$ cat src/rtl/wb_sequencer.sv
// Write-back sequencer: initialises the stack pointer after reset, then schedules one register write per request.
// Latency: a write strobes the cycle after acceptance (wb_wait=0), or the cycle after unit_done is sampled (wb_wait=1).
// Backpressure: requests are taken only in IDLE (wb_busy=0); the requester holds wb_req until then.
//
// Ports: clk, reset (async, active high); request side wb_req/wb_src/wb_rd/wb_wait, unit_done from mult/div;
//        register-file side datasrc_sel/reg_wr/reg_wr_addr; status wb_busy/wb_done/sp_init_done.
// Option: define WB_TIMEOUT_EN to bound WAIT_UNIT to TIMEOUT_CYC cycles; this adds the wb_timeout output.
module wb_sequencer #(
  parameter logic [4:0] SP_REG      = 5'd29,
  parameter int         TIMEOUT_CYC = 40
) (
  input  logic       clk,
  input  logic       reset,
  input  logic       wb_req,
  input  logic [2:0] wb_src,
  input  logic [4:0] wb_rd,
  input  logic       wb_wait,
  input  logic       unit_done,
  output logic [3:0] datasrc_sel,
  output logic       reg_wr,
  output logic [4:0] reg_wr_addr,
  output logic       wb_busy,
  output logic       wb_done,
  output logic       sp_init_done
`ifdef WB_TIMEOUT_EN
  ,
  output logic       wb_timeout
`endif
);

  typedef enum logic [2:0] {
    ST_RST,
    ST_INIT_SP,
    ST_IDLE,
    ST_WAIT_UNIT,
    ST_WRITE
  } state_t;

  // Mux input 8 carries the stack-pointer initial value.
  localparam logic [3:0] SEL_SP_INIT = 4'b1000;

  state_t     state;
  logic [2:0] src_q;
  logic [4:0] rd_q;

`ifdef WB_TIMEOUT_EN
  localparam int TW = $clog2(TIMEOUT_CYC + 1);
  logic [TW-1:0] tmo_cnt;
`endif

  // Outputs are registered together with the state: each branch loads the
  // values that belong to the state being entered, so they are glitch-free
  // Moore outputs of (state, src_q, rd_q).
  always_ff @(posedge clk or posedge reset) begin
    if (reset) begin
      state        <= ST_RST;
      src_q        <= '0;
      rd_q         <= '0;
      datasrc_sel  <= '0;
      reg_wr       <= 1'b0;
      reg_wr_addr  <= '0;
      wb_busy      <= 1'b1;
      wb_done      <= 1'b0;
      sp_init_done <= 1'b0;
`ifdef WB_TIMEOUT_EN
      tmo_cnt      <= '0;
      wb_timeout   <= 1'b0;
`endif
    end else begin
      // Defaults describe RST / IDLE / WAIT_UNIT; branches override.
      datasrc_sel <= '0;
      reg_wr      <= 1'b0;
      reg_wr_addr <= '0;
      wb_done     <= 1'b0;
      wb_busy     <= 1'b1;
`ifdef WB_TIMEOUT_EN
      wb_timeout  <= 1'b0;
`endif
      case (state)
        ST_RST: begin
          state       <= ST_INIT_SP;
          datasrc_sel <= SEL_SP_INIT;
          reg_wr      <= 1'b1;
          reg_wr_addr <= SP_REG;
        end

        ST_INIT_SP: begin
          state        <= ST_IDLE;
          wb_busy      <= 1'b0;
          sp_init_done <= 1'b1;
        end

        ST_IDLE: begin
          if (wb_req) begin
            src_q <= wb_src;
            rd_q  <= wb_rd;
            if (wb_wait) begin
              state <= ST_WAIT_UNIT;
`ifdef WB_TIMEOUT_EN
              tmo_cnt <= '0;
`endif
            end else begin
              state       <= ST_WRITE;
              datasrc_sel <= {1'b0, wb_src};
              reg_wr      <= (wb_rd != 5'd0);  // r0 is hard-wired
              reg_wr_addr <= wb_rd;
              wb_done     <= 1'b1;
            end
          end else begin
            wb_busy <= 1'b0;
          end
        end

        ST_WAIT_UNIT: begin
          if (unit_done) begin
            state       <= ST_WRITE;
            datasrc_sel <= {1'b0, src_q};
            reg_wr      <= (rd_q != 5'd0);
            reg_wr_addr <= rd_q;
            wb_done     <= 1'b1;
          end
`ifdef WB_TIMEOUT_EN
          // The edge ending the TIMEOUT_CYC-th waiting cycle gives up.
          else if (tmo_cnt == TW'(TIMEOUT_CYC - 1)) begin
            state      <= ST_IDLE;
            wb_busy    <= 1'b0;
            wb_timeout <= 1'b1;
          end else begin
            tmo_cnt <= tmo_cnt + 1'b1;
          end
`endif
        end

        ST_WRITE: begin
          state   <= ST_IDLE;
          wb_busy <= 1'b0;
        end

        default: begin
          state <= ST_RST;
        end
      endcase
    end
  end

endmodule
$ cat config.mk
export PLATFORM = asap7
export DESIGN_NAME = wb_sequencer
export DESIGN_NICKNAME = d
export VERILOG_FILES = /design/src/rtl/wb_sequencer.sv
export SDC_FILE = /design/constraint.sdc
export NUM_CORES = 1
export LEC_CHECK = 0
export BUFFER_PORTS_ARGS = -buffer_cell BUFx4_ASAP7_75t_R
export CAP_MARGIN = 10
export CORE_UTILIZATION = 58
export CORNER = TC
export DETAILED_ROUTE_END_ITERATION = 7
export PLACE_DENSITY = 0.8
export SYNTH_ARGS = -nofsm -noshare
export SYNTH_HDL_FRONTEND = slang
export SYNTH_SLANG_ARGS = --single-unit
$ cat constraint.sdc
# times in ps, capacitances in fF
create_clock -name clk -period 520 [get_ports clk]
set_input_delay 104 -clock clk [delete_from_list [all_inputs] [get_ports clk]]
set_output_delay 104 -clock clk [all_outputs]
set_load 3 [all_outputs]
==> impl_metrics.json, run 1 <==
{
  "swShare_pct": 34.87,
  "critPathCaptureType": "register",
  "vias": 1040,
  "place_congestion": 0.5336,
  "ys_warn_count": 1,
  "fmax_mhz": 3120,
  "powerDensity_nw_per_um2": 11460,
  "path_clk_slew_ps": 39,
  "ios": 26,
  "rsz0062_at_grt": "no",
  "slew_headroom_pct": 39.23,
  "die_y_um": 7.322,
  "slowest_delay_ps": 96,
  "synthToLayoutAreaGrowth_pct": 26.26,
  "dp_hpwl_um": 205.9,
  "post-cts-setup-buffers": 0,
  "leakage_nw": 13.47,
  "period_minus_slack_ps": 320.5,
  "grt_pass1_wl_um": 410,
  "cp_data_required_time_ps": 551,
  "grt_usage_pct": 5.968,
  "status": "complete, no violations",
  "syn_inst": 107,
  "routed_wl_um": 254,
  "wl_m2_um": 80,
  "hold_viol": 0,
  "grt_pass1_vias": 1029,
  "cts_buffer_depth": 2,
  "port_buffers": 25,
  "netlist_area_um2": 16.43,
  "tns_ps": 0,
  "dr.pass1.iters": 4,
  "p_switching_mw": 0.08291,
  "layout-drive-gt1-share_pct": 34.64,
  "wl_m3_um": 134,
  "synth.top_cell.area_share_pct": 55.37,
  "dr.first_iter.drc_count": 31,
  "post_cts_resized": 0,
  "cp_cell_sequence": "INVx2 > OR4x1 > NOR2x2 > AO221x2",
  "holdBufCountCts": 0,
  "internal_power_mw": 0.1548,
  "cts_sinks": 24,
  "finish.utilization_pct": 76.42,
  "numCtsBuffers": 3,
  "cp_max_fo": 17,
  "peakVddDrop_uv": 5561,
  "wl_m4_um": 34,
  "ys_types": 23,
  "avgSynthCellArea_um2": 0.1536,
  "seq_power_share_pct": 43.4,
  "fin_crit_sh_pct": 61.64,
  "layout_common_cells": "INVx1 (26), BUFx4 (25), DFFASRHQNx1 (24), TIEHIx1 (24), NAND2x1 (10)",
  "insertion_delay_ps": 48,
  "initial_core_util_pct": 60.53,
  "arrival_ps": 352,
  "drv_cap": 0,
  "yosysSeqAreaShare_pct": 55.37,
  "cts_tree": "built",
  "mostFrequentLayoutCell": "INVx1",
  "pwr-share-comb_pct": 45.0,
  "tightestPinTransition_ps": 194.5,
  "min_path_type": "reg -> reg",
  "clock-root-buffer": "BUFx2",
  "setup_violations": 0,
  "slew_violations": 0,
  "clkPwrFrac_pct": 11.6,
  "worstSetupStartpointType": "register",
  "fp.coreArea_um2": 27.15,
  "fin_skew_ps": 4.709,
  "final_antenna_net_count": 0,
  "grt_max_degree": 25,
  "htreeDepth": 1,
  "gr-total-overflow": 0,
  "die_w_um": 7.322,
  "synthTopCellsByArea": "DFFASRHQNx1 (55%), INVx1 (6.9%), NAND2x1 (5.3%), OA21x2 (5.0%), AO221x2 (4.9%)",
  "ys_seq_elements": 24,
  "diodes": 0,
  "nets": 167,
  "num_rows": 19,
  "crit_type": "reg -> reg",
  "wire_per_inst_um": 1.330,
  "drc_errors": 0,
  "cp_slowest_cell": "DFFASRHQNx1",
  "synth.largest_area_cell": "DFFASRHQNx1",
  "vias_per_cell": 5.445,
  "die_area_um2": 53.61
}
==> registers in the layout, summed over array words and instances (netlist names), 3 cells and up <==
signal / flops
datasrc_sel: 4
rd_q: 5
reg_wr_addr: 5
src_q: 3
state: 3
==> worst max-delay path: cells and delay by family, from the launching register on <==
family                 cells  cell delay (ps)
AOI/OAI and AO/OA          1               44
buffers and inverters      1               25
DFF                        1               96
and+or+nand+nor            2              134
==> cells by family (layout without fill, tap and decap cells) <==
| logic type | count (synthesis) | after routing | synth area share, % |
|---|---|---|---|
| flops | 24 | 24 | 55.37 |
| compound gates | 27 | 27 | 19.79 |
| simple gates | 21 | 21 | 12.16 |
| buf+inv | 34 | 57 | 12.42 |
| other cells | 1 | 24 | 0.2662 |
==> metrics by stage <==
step / power (mW) / hold slack, ps / instance area (µm²) / instances / setup slack (ps)
after floorplan: 0.1940 / 53.55 / 17.44 / 130 / 269.2
after global placement: 0.2098 / 55.99 / 20.35 / 187 / 185.1
after detailed placement: 0.2124 / 56.95 / 20.35 / 187 / 180.9
after CTS: 0.2388 / 54.82 / 20.75 / 191 / 202.1
after global routing: 0.2450 / 56.57 / 20.75 / 191 / 191.0
final: 0.2377 / 54.46 / 20.75 / 191 / 199.5
==> metal layers <==
layer  part of all wire [%]  track usage (%)
M2                       31            11.90
M3                       53            12.95
M4                       13            2.576
M5                      2.0            1.811
M6                        0                0
M7                        0                0
==> synth_stat cells <==
cell	instances
OR3x1	3
AND5x1	1
AND3x1	3
INVx5	1
BUFx2	1
BUFx3	1
TIEHIx1	1
AO221x2	5
INVx1	26
AND4x2	1
NOR2x2	1
AO21x1	4
OR5x1	1
OR4x1	1
AO22x2	4
BUFx6f	4
AOI21x1	1
NAND2x1	10
INVx2	1
OA21x2	8
DFFASRHQNx1	24
OA211x2	3
OAI21x1	2
==> cell type report <==
| type | instances | area (µm²) |
|---|---|---|
| Fill cell | 144 | 6.401 |
| Inverter | 28 | 1.298 |
| Timing Repair Buffer | 25 | 2.552 |
| Multi-Input combinational cell | 48 | 5.249 |
| Tap cell | 38 | 1.108 |
| Sequential cell | 24 | 9.098 |
| Clock buffer | 4 | 0.3937 |
| Tie cell | 24 | 1.050 |
==> power by group through the flow <==
stage	Combinational [mW]	Sequential [mW]	Clock, mW
2_1_floorplan	0.0977	0.0963	0
3_3_place_gp	0.105	0.105	0
3_5_place_dp	0.107	0.105	0
4_1_cts	0.107	0.103	0.0281
5_1_grt	0.111	0.105	0.0291
6_report	0.107	0.103	0.0276
==> worst paths after layout <==
| kind | slack, ps | cells after the start | start | end |
|---|---|---|---|---|
| min in group asynchronous | 105 | 2 | reset | sp_init_done$_DFFE_PP0P_ |
| worst max register to register | 199 | 4 | state[0]$_DFFE_PP0P_ | reg_wr$_DFF_PP0_ |
| worst max-delay path | 199 | 4 | state[0]$_DFFE_PP0P_ | reg_wr$_DFF_PP0_ |
| max in group asynchronous | 339 | 2 | reset | wb_busy$_DFF_PP1_ |
| worst min-delay path | 54 | 1 | sp_init_done$_DFFE_PP0P_ | sp_init_done$_DFFE_PP0P_ |
| worst min register to register | 54 | 1 | sp_init_done$_DFFE_PP0P_ | sp_init_done$_DFFE_PP0P_ |
Power figures use the tool's default switching activity.
==> inputs of run 2 (changes only) <==
- CORE_UTILIZATION: 58 -> 54
- PLACE_DENSITY: 0.8 -> 0.76
- clock period: 520 -> 315 ps (I/O delays scaled with it)
==> run 2 against run 1 <==
Combinational power grew 72%. Routed wire length shrank 3.1%. Power grew 67%. First-iteration DRC count grew 16%. Register-to-register slack lost 150 ps. Via count grew 0.77%. Non-clock buffer count grew 3. Cell count grew 2.6%. Flip-flop and latch count is the same.
==> impl_metrics.json, run 2 (synthesis results as in run 1) <==
{
  "status": "complete, no violations",
  "final_antenna_net_count": 0,
  "arrival_ps": 297,
  "seq_power_share_pct": 41.9,
  "crit_type": "reg -> reg",
  "drc_errors": 0,
  "fp.coreArea_um2": 29.45,
  "tightestPinTransition_ps": 155.9,
  "grt_pass1_wl_um": 430,
  "port_buffers": 25,
  "num_rows": 20,
  "drv_cap": 0,
  "cp_max_fo": 16,
  "grt_max_degree": 20,
  "cts_buffer_depth": 2,
  "critPathCaptureType": "register",
  "hold_viol": 0,
  "p_switching_mw": 0.1375,
  "nets": 170,
  "top_layer_used": "M5",
  "dr.first_iter.drc_count": 36,
  "tns_ps": 0,
  "final_area_um2": 21.07,
  "post-cts-setup-buffers": 0,
  "wl_m2_um": 91,
  "die_area_um2": 56.49,
  "grt_pass1_vias": 944,
  "synthToLayoutAreaGrowth_pct": 28.21,
  "vias_per_cell": 5.347,
  "fmax_mhz": 3805,
  "diodes": 0,
  "slew_headroom_pct": 51.29,
  "detailed_place.area_um2": 20.67,
  "leakage_nw": 13.85,
  "clock-root-buffer": "BUFx2",
  "insertion_delay_ps": 48,
  "fin_crit_sh_pct": 83.42,
  "vias": 1048,
  "numCtsBuffers": 3,
  "swShare_pct": 34.68,
  "clkPwrFrac_pct": 11.7,
  "worstSetupStartpointType": "register",
  "dp_hpwl_um": 195.8,
  "cp_cell_sequence": "INVx5 > OR4x1 > BUFx3 > NAND2x1 > OA21x2",
  "pwr-share-comb_pct": 46.5,
  "htreeDepth": 1,
  "routed_wl_um": 246,
  "rsz0062_at_grt": "no",
  "top_regs": "rd_q: 5 flops, reg_wr_addr: 5 flops, datasrc_sel: 4 flops",
  "cp_data_required_time_ps": 349,
  "layout-drive-gt1-share_pct": 35.90,
  "slowest_delay_ps": 100,
  "gr-total-overflow": 0,
  "grt_usage_pct": 5.759,
  "wl_m4_um": 34,
  "post_cts_resized": 0,
  "die_w_um": 7.516,
  "layout_common_cells": "INVx1 (26), BUFx4 (25), DFFASRHQNx1 (24), TIEHIx1 (24), NAND2x1 (10)",
  "holdBufCountCts": 0,
  "place_congestion": 0.5257,
  "period_minus_slack_ps": 262.8,
  "fin_skew_ps": 3.682,
  "wire_per_inst_um": 1.255,
  "dr.pass1.iters": 4,
  "mostFrequentLayoutCell": "INVx1",
  "min_path_type": "in -> reg",
  "cp_slowest_cell": "DFFASRHQNx1",
  "wl_m3_um": 108,
  "ios": 26,
  "internal_power_mw": 0.2590,
  "cts_tree": "built",
  "initial_core_util_pct": 55.79,
  "setup_violations": 0,
  "finish.utilization_pct": 71.53,
  "powerDensity_nw_per_um2": 18820,
  "die_y_um": 7.516,
  "path_clk_slew_ps": 39,
  "peakVddDrop_uv": 9481,
  "cts_sinks": 24,
  "slew_violations": 0
}
## run 2: cell count changes in the layout (fill, tap and decap cells not counted)
cell,change
BUFx3,+3
## run 2: area by class of cell
type / count / area [µm²]
tap: 40 / 1.166
inverter: 28 / 1.298
clock buffer: 4 / 0.3937
multi-input combinational: 48 / 5.249
tie: 24 / 1.050
timing repair buffer: 28 / 2.814
sequential: 24 / 9.098
fill: 146 / 8.384
## run 2: worst max-delay path, delay by kind of cell, from the launching register on
kind	cells	cell delay [ps]
AO/OA/AOI/OAI	1	23
buffers and inverters	2	55
AND/OR/NAND/NOR	2	67
flip-flops	1	100
## run 2: worst paths after layout
check                                                 to                     start  slack, ps  cells after the start
max in group asynchronous           state[1]$_DFFE_PP0P_                     reset        182                      3
worst max-delay path                 rd_q[1]$_DFFE_PP0P_      state[2]$_DFFE_PP0P_         52                      5
worst max register to register       rd_q[1]$_DFFE_PP0P_      state[2]$_DFFE_PP0P_         52                      5
worst min register to register  sp_init_done$_DFFE_PP0P_  sp_init_done$_DFFE_PP0P_         54                      1
min in group asynchronous       reg_wr_addr[2]$_DFF_PP0_                     reset         53                      2
worst min-delay path            datasrc_sel[2]$_DFF_PP0_                 wb_src[2]         34                      2
## run 2: metal layers
metal	GRT usage, %	vias to the layer above
M3	9.727	75
M1	-	419
M2	14.45	540
M4	2.013	14
M7	0	-
M5	2.570	0
M6	0	0
## run 2: power groups by stage
stage	sequential (mW)	clock [mW]	combinational, mW
floorplan	0.159	0	0.161
global placement	0.169	0	0.182
detailed placement	0.169	0	0.185
CTS	0.166	0.0465	0.185
global route	0.168	0.0490	0.193
finish	0.166	0.0462	0.184
## run 2: per-stage QoR
step	std cells	hold WS [ps]	setup slack (ps)	total power, mW
after CTS	196	33.65	54.56	0.3975
after floorplan	130	53.55	91.45	0.3202
after global placement	192	55.65	65.90	0.3507
final	196	33.89	52.22	0.3965
after global routing	196	30.41	46.87	0.4107
after detailed placement	192	56.09	61.77	0.3540
